<file path="src/rtl/grf_wb_pkg.sv">
// Shared types and constants for the GRF write-back queue.
package grf_wb_pkg;

   typedef struct packed {
      logic [4:0]  wt;
      logic [31:0] wdata;
      logic [31:0] pc;
   } entry_t;

   localparam logic [4:0] REG_ZERO = 5'd0;

   function automatic logic is_live(input logic [4:0] r);
      return r != REG_ZERO;
   endfunction

endpackage

</file>
<file path="src/rtl/wb_fifo.sv">
// Circular FIFO holding pending MDU register writes; pointers wrap modulo DEPTH.
module wb_fifo
   import grf_wb_pkg::*;
#(
   parameter int unsigned DEPTH = 4
) (
   input  logic                         clk,
   input  logic                         reset,
   input  logic                         push,
   input  logic                         pop,
   input  entry_t                       din,
   output entry_t                       dout,
   output logic                         full,
   output logic                         empty,
   output logic [$clog2(DEPTH+1)-1:0]   count
);

   localparam int unsigned PTR_W = $clog2(DEPTH);
   localparam int unsigned CNT_W = $clog2(DEPTH + 1);

   entry_t           mem [DEPTH];
   logic [PTR_W-1:0] wr_ptr;
   logic [PTR_W-1:0] rd_ptr;
   logic             do_push;
   logic             do_pop;

   assign full    = (count == CNT_W'(DEPTH));
   assign empty   = (count == '0);
   assign do_push = push && !full;
   assign do_pop  = pop && !empty;
   assign dout    = mem[rd_ptr];

   always_ff @(posedge clk) begin
      if (do_push) mem[wr_ptr] <= din;
   end

   always_ff @(posedge clk or negedge reset) begin
      if (!reset) begin
         wr_ptr <= '0;
         rd_ptr <= '0;
         count  <= '0;
      end else begin
         if (do_push) wr_ptr <= wr_ptr + 1'b1;
         if (do_pop)  rd_ptr <= rd_ptr + 1'b1;
         case ({do_push, do_pop})
            2'b10:   count <= count + 1'b1;
            2'b01:   count <= count - 1'b1;
            default: count <= count;
         endcase
      end
   end

endmodule

</file>
<file path="src/rtl/grf_wb_queue.sv">
// GRF write-port arbiter: pipeline writes take priority, MDU results wait in a FIFO.
// Define GRF_WB_TRACE_EN to print a commit trace line for every register write.
module grf_wb_queue
   import grf_wb_pkg::*;
#(
   parameter int unsigned DEPTH = 4
) (
   input  logic                        clk,
   input  logic                        reset,
   input  logic                        p_we,
   input  logic [4:0]                  p_wt,
   input  logic [31:0]                 p_wdata,
   input  logic [31:0]                 p_pc,
   input  logic                        m_valid,
   output logic                        m_ready,
   input  logic [4:0]                  m_wt,
   input  logic [31:0]                 m_wdata,
   input  logic [31:0]                 m_pc,
   input  logic                        alloc_valid,
   input  logic [4:0]                  alloc_wt,
   input  logic [4:0]                  q_rs,
   input  logic [4:0]                  q_rt,
   output logic                        q_busy_rs,
   output logic                        q_busy_rt,
   output logic                        WE,
   output logic [4:0]                  wt,
   output logic [31:0]                 wdata,
   output logic [31:0]                 wPc,
   output logic [$clog2(DEPTH+1)-1:0]  pending
);

   logic        pipe_wr;
   logic        fifo_push;
   logic        fifo_pop;
   logic        fifo_full;
   logic        fifo_empty;
   entry_t      m_entry;
   entry_t      head;
   logic [31:0] busy;
   logic [31:0] set_mask;
   logic [31:0] clr_mask;

   assign pipe_wr   = p_we && is_live(p_wt);
   assign m_ready   = !fifo_full;
   // Writes to $0 still complete the handshake but never occupy a slot.
   assign fifo_push = m_valid && m_ready && is_live(m_wt);
   assign fifo_pop  = !pipe_wr && !fifo_empty;
   assign m_entry   = '{wt: m_wt, wdata: m_wdata, pc: m_pc};

   wb_fifo #(.DEPTH(DEPTH)) u_fifo (
      .clk   (clk),
      .reset (reset),
      .push  (fifo_push),
      .pop   (fifo_pop),
      .din   (m_entry),
      .dout  (head),
      .full  (fifo_full),
      .empty (fifo_empty),
      .count (pending)
   );

   always_ff @(posedge clk or negedge reset) begin
      if (!reset) begin
         WE    <= 1'b0;
         wt    <= '0;
         wdata <= '0;
         wPc   <= '0;
      end else if (pipe_wr) begin
         WE    <= 1'b1;
         wt    <= p_wt;
         wdata <= p_wdata;
         wPc   <= p_pc;
      end else if (fifo_pop) begin
         WE    <= 1'b1;
         wt    <= head.wt;
         wdata <= head.wdata;
         wPc   <= head.pc;
      end else begin
         WE    <= 1'b0;
      end
   end

   always_comb begin
      set_mask = '0;
      clr_mask = '0;
      if (fifo_pop) clr_mask[head.wt] = 1'b1;
      if (alloc_valid && is_live(alloc_wt)) set_mask[alloc_wt] = 1'b1;
   end

   // Set is OR-ed after the clear so a same-edge reallocation stays busy.
   always_ff @(posedge clk or negedge reset) begin
      if (!reset) busy <= '0;
      else        busy <= (busy & ~clr_mask) | set_mask;
   end

   assign q_busy_rs = is_live(q_rs) && busy[q_rs];
   assign q_busy_rt = is_live(q_rt) && busy[q_rt];

`ifdef GRF_WB_TRACE_EN
   always_ff @(posedge clk) begin
      if (reset && pipe_wr)
         $display("@%h: $%0d <= %h", p_pc, p_wt, p_wdata);
      else if (reset && fifo_pop)
         $display("@%h: $%0d <= %h", head.pc, head.wt, head.wdata);
   end
`endif

endmodule

</file>
<file path="config.mk">
export PLATFORM = ihp-sg13g2
export DESIGN_NAME = grf_wb_queue
export DESIGN_NICKNAME = d
export VERILOG_FILES = /design/src/rtl/grf_wb_pkg.sv /design/src/rtl/wb_fifo.sv /design/src/rtl/grf_wb_queue.sv
export SDC_FILE = /design/constraint.sdc
export NUM_CORES = 1
export LEC_CHECK = 0
export ABC_CLOCK_PERIOD_IN_PS = 1490
export BUFFER_PORTS_ARGS = -buffer_cell sg13g2_buf_1
export CAP_MARGIN = 40
export CORE_UTILIZATION = 35
export DETAILED_ROUTE_END_ITERATION = 10
export GPL_TIMING_DRIVEN = 0
export PLACE_DENSITY = 0.51
export SYNTH_ARGS = -nofsm -noshare
export SYNTH_HDL_FRONTEND = slang
export SYNTH_SLANG_ARGS = --single-unit
</file>
<file path="constraint.sdc">
create_clock -name clk -period 1.49 [get_ports clk]
set_input_delay 0.149 -clock clk [delete_from_list [all_inputs] [get_ports clk]]
set_output_delay 0.149 -clock clk [all_outputs]
set_load 0.01 [all_outputs]
</file>
==> results of run 1 <==
[cell families after synthesis]
kind of cell	Yosys count	share of synthesized area
xor+xnor	7	0.00314
other cells	1	0.000225
compound gates	195	0.0556
buf+inv	110	0.0387
mux	364	0.256
flops	384	0.582
simple gates	249	0.0641
[synth_stat cells, drive strengths merged (3+ instances only)]
cell	n
nand2	115
nand2b	13
mux4	83
a21oi	70
nor2b	75
o21ai	117
nand3	9
nor3	7
buf	98
dfrbpq	384
nand3b	3
nor2	17
a22oi	3
mux2	281
xnor2	5
a221oi	3
inv	12
[state kept, by name (all words and copies together), names as in the netlist]
signal and count:
wt 5, u_fifo.mem 276, u_fifo.wr_ptr 2, wdata 32, u_fifo.count 3, WE 1
wPc 32, busy 31, u_fifo.rd_ptr 2
[power groups by stage]
stage / clock, mW / combinational, mW / sequential, mW
global placement: 0 / 12.9 / 22.9
finish: 8.60 / 14.0 / 22.9
global route: 9.12 / 15.2 / 23.3
detailed placement: 0 / 13.4 / 23.0
CTS: 8.75 / 14.0 / 22.9
floorplan: 0 / 9.52 / 22.6
[how the worst min path moves through the flow]
stage | from | end | slack, ns
2_1_floorplan | p_pc[0] | wPc[0]$_DFFE_PN0P_ | 0.24
3_3_place_gp | u_fifo.mem[3][66]$_DFFE_PP_ | u_fifo.mem[3][66]$_DFFE_PP_ | 0.28
3_5_place_dp | u_fifo.mem[2][66]$_DFFE_PP_ | u_fifo.mem[2][66]$_DFFE_PP_ | 0.29
4_1_cts | p_wdata[7] | wdata[7]$_DFFE_PN0P_ | 0.006
5_1_grt | p_pc[3] | wPc[3]$_DFFE_PN0P_ | 0.004
6_report | p_wdata[30] | wdata[30]$_DFFE_PN0P_ | 0.06
[timing repair]
action / CTS / global route
pin swaps: 3 / 2
setup endpoints to repair: 350 / 262
setup buffers: 11 / 7
gates resized for setup: 105 / 35
endpoints found under the hold margin: 60 / 0
hold buffers: 60 / 0
[metal layers]
metal / part of all wire / up-vias
Metal3: 0.46 / 90
Metal2: 0.53 / 5633
Metal1: - / 6296
Metal5: 0 / -
Metal4: 0.0091 / 0
[final cells by class]
cell class	instances	area, µm²	share of cell area
inverters	12	65.3	0.00160
flip-flops and latches	384	18800	0.460
tie cells	276	2000	0.0489
plain buffers	97	1230	0.0301
multi-input cells	815	12300	0.300
clock buffers	57	2590	0.0632
repair buffers	396	3950	0.0964
[metrics by stage]
stage	util	std cells
global route	0.446	2037
detailed placement	0.399	1904
CTS	0.444	2031
floorplan	-	1585
finish	0.446	2037
global placement	0.392	1810
[worst max-delay path: stages, from the launching register on]
cell      delay [ns]
dfrbpq_1        0.18
buf_8           0.10
mux4_1          0.22
nor2b_1         0.23
nand3_1         0.12
buf_1           0.21
o21ai_1         0.14
o21ai_1         0.08
==> metrics.md, run 1 <==
| Metric | Value |
|---|---|
| Total internal power | around 35 mW |
| Clk network pwr share | 0.189 |
| Root cell of the clock tree | buf_16 |
| Core Rows | 80 |
| GRT Max-Usage Layer | Metal2 |
| Min cycle time layout | 1.41 ns |
| Post-Route Hold Slack | roughly 0.056 ns |
| Inserted Clock Buffers | 57 |
| Ratio of final minimum period to clock period | 0.949 |
| Setup crit end kind | flip-flop |
| PwrDens | 1110 mW/mm² |
| Slew Limit Fails | 0 |
| Full die area | ~0.11 mm² |
| Outcome | completed |
| Hold violation total from the final report | 0 |
| Pre-CTS worst setup slack | -1.09 ns |
| Area share of the leading cell type in the synthesized netlist | 0.582 |
| Final non-filler cell area | about 0.04 mm² |
| Final setup fails | 0 |
| Average footprint of a synthesized cell | around 25 µm² |
| Commonest cells after routing, fill and taps aside | dfrbpq_1, buf_1, tiehi |
| GRT Overall Usage | 0.0835 |
| Logic depth of the worst register-to-register path | 7 |
| Routed WL | about 75000 µm |
| # diodes | 0 |
| Total power | 45.5 mW |
| Buffers on Ports | around 230 |
| DIE WIDTH | roughly 340 µm |
| Routed Metal3 length | ~34000 µm |
| Maximum clock insertion buffer count | 3 |
| Max capacitance violation total | 0 |
| Metal3 demand-to-capacity share in global routing | 0.137 |
| Layout cell share with drive strength beyond 1 | 0.105 |
| Cell taking the most area after synthesis | dfrbpq_1 |
| Metal4 Usage GRT | 0.000623 |
| Number of DRC markers in iteration 0 | 394 |
| Area growth syn-to-layout | 26.6% |
| Setup repair after global routing missed its margin | yes |
| Number of antenna-violating nets in the routed design | 0 |
| Instance area after placement | 0.0366 mm² |
| Synthesis-stage register bit count | roughly 380 |
| Sum of routed wire segments on Metal2 | between 30000 and 40000 µm |
| Boundary Pins | 234 |
| Required @ worst endpoint | about 1.6 ns |
| Die extent in y | 339 µm |
| Sequential Power Share | 0.503 |
| Worst Skew | 0.00610 ns |
| Peak supply drop | between 0.02 and 0.025 V |
| Critical path class | reg -> reg |
| Number of standard cells after synthesis | 1310 |
| Logic pwr share | 0.308 |
| Critical path endpoint | busy[23]$_DFF_PN0_ |
| Average wire per cell in the routed design | roughly 37 µm |
| Number of max-fanout violations in the final report | 0 |
| Count of clock tree sinks | roughly 380 |
| Vias post-DR | around 12k |
| Number of nets in the layout | ~2.2k |
| Transition time at the pin with the least slew margin | between 0.3 and 0.4 ns |
| Worst min-delay path class | in -> reg |
| Metal2 Use GR | 0.202 |
| Synth cell types | 36 |
| Insertion delay to the later sink of the worst-skew pair | ~0.28 ns |
| Switching power summed over all nets | about 11 mW |
| R2R Setup Slk | around 0.075 ns |
| Leading cell type in the layout, fill and taps excluded | dfrbpq_1 |
| Hold Path Depth | 3 |
| Global placer's final weighted congestion | ~0.53 |
| Post-synth design cell area | ~0.032 mm² |
| Proportion of synthesized chip area in sequential cells | 0.582 |
| Worst path arrival time | around 1.6 ns |
| Pin count of the biggest net entering global routing | 9 |
| Critical path fanouts, max | 8 |
| YS warnings | 1 |
| Vias per std cell | just under 6 |
| Number of fillers in the final layout | between 5k and 6k |
| Pre-Repair DR Iteration Count | 4 |
| Maximum level of the CTS H-tree | 3 |
| Grt total ovfl | 0 |
| Worst setup margin | 0.0754 ns |
| Effective utilization at floorplan | 0.352 |
| Launching instance or port of the critical path | u_fifo.rd_ptr[0]$_DFFE_PN0P_ |
| Category of the worst setup path launch point | flip-flop |
| Most common flop cell mapped by yosys | dfrbpq_1 |
| Standby leakage power | 3480 nW |
| Destination of the worst register-to-register timing path | busy[23]$_DFF_PN0_ |
| Clock-pin transition on the worst setup and hold timing paths | 0.02 ns |
| Detail Placement HPWL | 57900 µm |
| Cell types occupying the most area after synthesis | dfrbpq_1, mux2_1, mux4_1 |
| Global-route wire length before repair | approximately 110000 µm |
| TritonCTS clock tree | done |
| Summed negative setup slack over all endpoints | 0 ns |
| Core region area | a little over 0.09 mm² |
| Vias in the first global route | 13.2k |
| Maximum achievable frequency | roughly 710 MHz |
| Reg2reg start | u_fifo.rd_ptr[0]$_DFFE_PN0P_ |
| Detailed-route DRC error count | 0 |
| Net switching share of the total power | 0.236 |
| Worst max-slew margin expressed relative to the limit | 0.853 |
| Metal4 routed WL | about 680 µm |
| Number of antenna violations at the first check in global routing | 0 |
| Well Taps | 0 |
Note: power is estimated with default switching activity, not from simulation.
==> inputs of run 2 (changes only) <==
- CELL_PAD_IN_SITES_DETAIL_PLACEMENT: not set -> 1
- CELL_PAD_IN_SITES_GLOBAL_PLACEMENT: not set -> 2
- PLACE_DENSITY: 0.51 -> 0.66
==> run 2 against run 1 <==
Effect of this change: maximum frequency is essentially flat; utilization is essentially flat; hold slack gained 0.0012 ns; critical path depth grew 4; sequential power is essentially flat; clock power grew 1%; worst setup slack lost 0.0013 ns; first-iteration DRC count grew 38%; sequential share of layout area is essentially flat; via count grew 1.0%; cell area is essentially flat.
==> metrics.md, run 2 (synthesis results as in run 1) <==
| Metric | Value |
|---|---|
| Critical path endpoint | u_fifo.mem[1][61]$_DFFE_PP_ |
| Worst max-slew margin expressed relative to the limit | 0.856 (+0.00353) |
| Number of antenna violations at the first check in global routing | 0 (unchanged) |
| Area growth syn-to-layout | 26.7% (about the same) |
| Number of fillers in the final layout | 5745 (+9.7%) |
| Die extent in y | 339 µm (unchanged) |
| Full die area | 0.115 mm² (unchanged) |
| Category of the worst setup path launch point | flip-flop |
| Non-filler cells in the finished layout | 2041 (+0.20%) |
| Max capacitance violation total | 0 (unchanged) |
| Final setup fails | 0 (unchanged) |
| Maximum level of the CTS H-tree | 3 (unchanged) |
| Standby leakage power | 3330 nW (-4.2%) |
| Pre-Repair DR Iteration Count | 4 (unchanged) |
| Destination of the worst register-to-register timing path | u_fifo.mem[1][61]$_DFFE_PP_ |
| Core region area | 0.0917 mm² (unchanged) |
| Detailed-route DRC error count | 0 (unchanged) |
| Layout cell share with drive strength beyond 1 | 0.108 (+0.00322) |
| Effective utilization at floorplan | 0.352 (unchanged) |
| Number of max-fanout violations in the final report | 0 (unchanged) |
| Buffers on Ports | 225 (unchanged) |
| Vias post-DR | 12.1k (+1.0%) |
| TritonCTS clock tree | done |
| Average wire per cell in the routed design | 39.2 µm (+6.9%) |
| Hold Path Depth | 3 (unchanged) |
| PwrDens | 1120 mW/mm² (+0.39%) |
| Pin count of the biggest net entering global routing | 9 (unchanged) |
| Reg2reg start | u_fifo.count[1]$_DFFE_PN0P_ |
| Hold violation total from the final report | 0 (unchanged) |
| Critical path fanouts, max | 8 (unchanged) |
| Outcome | completed |
| Flip-flop count of the largest register after layout | 276 (unchanged) |
| Routed WL | 79900 µm (+7.1%) |
| Well Taps | 0 (unchanged) |
| Leading cell type in the layout, fill and taps excluded | dfrbpq_1 |
| Instance area after placement | 0.0366 mm² (unchanged) |
| Worst Skew | 0.00579 ns (-0.000314 ns) |
| Placed cells | 1904 (unchanged) |
| Root cell of the clock tree | buf_16 |
| Number of DRC markers in iteration 0 | 543 (+38%) |
| Sum of routed wire segments on Metal2 | 43800 µm (+10%) |
| Ratio of final minimum period to clock period | 0.950 (about the same) |
| Peak supply drop | 0.00944 V (-60%) |
| Setup repair after global routing missed its margin | yes |
| Global-route wire length before repair | 116000 µm (+7.1%) |
| Total power | 45.7 mW (+0.43%) |
| R2R Setup Slk | 0.07 ns (about the same) |
| Grt total ovfl | 0 (unchanged) |
| Routed Metal3 length | 35100 µm (+2.9%) |
| Core Rows | 80 (unchanged) |
| Required @ worst endpoint | 1.66 ns (+0.02 ns) |
| Insertion delay to the later sink of the worst-skew pair | 0.29 ns (about the same) |
| Global placer's final weighted congestion | 0.509 (-3.7%) |
| Maximum achievable frequency | 706 MHz (about the same) |
| Maximum clock insertion buffer count | 3 (unchanged) |
| Launching instance or port of the critical path | u_fifo.count[1]$_DFFE_PN0P_ |
| DIE WIDTH | 339 µm (unchanged) |
| Number of antenna-violating nets in the routed design | 0 (unchanged) |
| Setup crit end kind | flip-flop |
| Detail Placement HPWL | 62000 µm (+7.1%) |
| Metal4 routed WL | 1030 µm (+52%) |
| Worst min-delay path class | in -> reg |
| Commonest cells after routing, fill and taps aside | dfrbpq_1, buf_1, tiehi |
| GRT Overall Usage | 0.0901 (+0.00660) |
| Final core occ | 0.446 (about the same) |
| Inserted Clock Buffers | 57 (unchanged) |
| Slew Limit Fails | 0 (unchanged) |
| Vias in the first global route | 13.5k (+2.3%) |
| Register with the most flip-flops | u_fifo.mem |
| # diodes | 0 (unchanged) |
| Boundary Pins | 234 (unchanged) |
| Count of clock tree sinks | 384 (unchanged) |
| Largest registers in the final layout | u_fifo.mem: 276 flops, wPc: 32 flops, wdata: 32 flops |
| Start point of the worst min-delay path | p_wt[1] |
| Transition time at the pin with the least slew margin | 0.360 ns (-0.00886 ns) |
| Logic depth of the worst register-to-register path | 11 (+4) |
| Number of nets in the layout | 2201 (+0.18%) |
| Vias per std cell | 5.95 (+0.85%) |
| Min cycle time layout | 1.42 ns (+0.00127 ns) |
| Worst path arrival time | 1.58 ns (+0.02 ns) |
| Critical path class | reg -> reg |
| Clock-pin transition on the worst setup and hold timing paths | 0.03 ns (about the same) |
| Final non-filler cell area | 0.0409 mm² (about the same) |
## run 2: changes by cell type in the layout (fill, tap and decap cells not counted), sizes merged
cell         before  now
buf             490  492
dlygate4sd3      60   62
## run 2: layout make-up
| type | instances | area, µm² | share of cell area |
|---|---|---|---|
| repair buffers | 400 | 4030 | 0.0985 |
| clock buffers | 57 | 2590 | 0.0631 |
| tie cells | 276 | 2000 | 0.0489 |
| plain buffers | 97 | 1180 | 0.0289 |
| flip-flops and latches | 384 | 18800 | 0.460 |
| inverters | 12 | 65.3 | 0.00160 |
| multi-input cells | 815 | 12300 | 0.299 |
## run 2: report_power, final
| group | switching (mW) | internal [mW] |
|---|---|---|
| registers | 1.82 | 21.1 |
| logic | 6.03 | 8.06 |
| clock network | 3.12 | 5.56 |
## run 2: per-stage QoR
stage	hold WS, ns	setup WS, ns	TNS (ns)
4_1_cts	0.0135	0.00153	0
3_5_place_dp	0.284	-0.955	-171.15
2_1_floorplan	0.245	0.147	0
6_report	0.0572	0.0741	0
5_1_grt	0.0359	-0.00716	-0.00716
3_3_place_gp	0.276	-2.04	-230.41
## run 2: metal layers
layer	share of wire	track usage	vias to the layer above
Metal1	-	-	6310
Metal2	0.55	0.226	5756
Metal3	0.44	0.142	79
Metal4	0.013	0.000660	0
Metal5	0	0	-
## run 2: how the worst min path moves through the flow
stage / to
finish: wt[1]$_DFFE_PN0P_
CTS: wt[1]$_DFFE_PN0P_
global placement: u_fifo.mem[2][66]$_DFFE_PP_
detailed placement: u_fifo.mem[3][66]$_DFFE_PP_
floorplan: wPc[0]$_DFFE_PN0P_
global route: wt[2]$_DFFE_PN0P_
## run 2: timing repair
action / in CTS / in global routing
hold endpoints to repair: 62 / 0
pin swaps: 2 / 3
gates resized for setup: 102 / 31
setup endpoints to repair: 364 / 261
hold buffers: 62 / 0
setup buffers: 10 / 10
## run 2: critical path, cell delays in order (launching register included)
cell and delay (ns):
dfrbpq_2 0.21, nor2_2 0.05, a221oi_1 0.16, buf_4 0.15, nor2b_2 0.13, nand2_2 0.07, buf_8 0.10, buf_16 0.08
buf_16 0.07, buf_16 0.07, buf_16 0.08, mux2_1 0.13
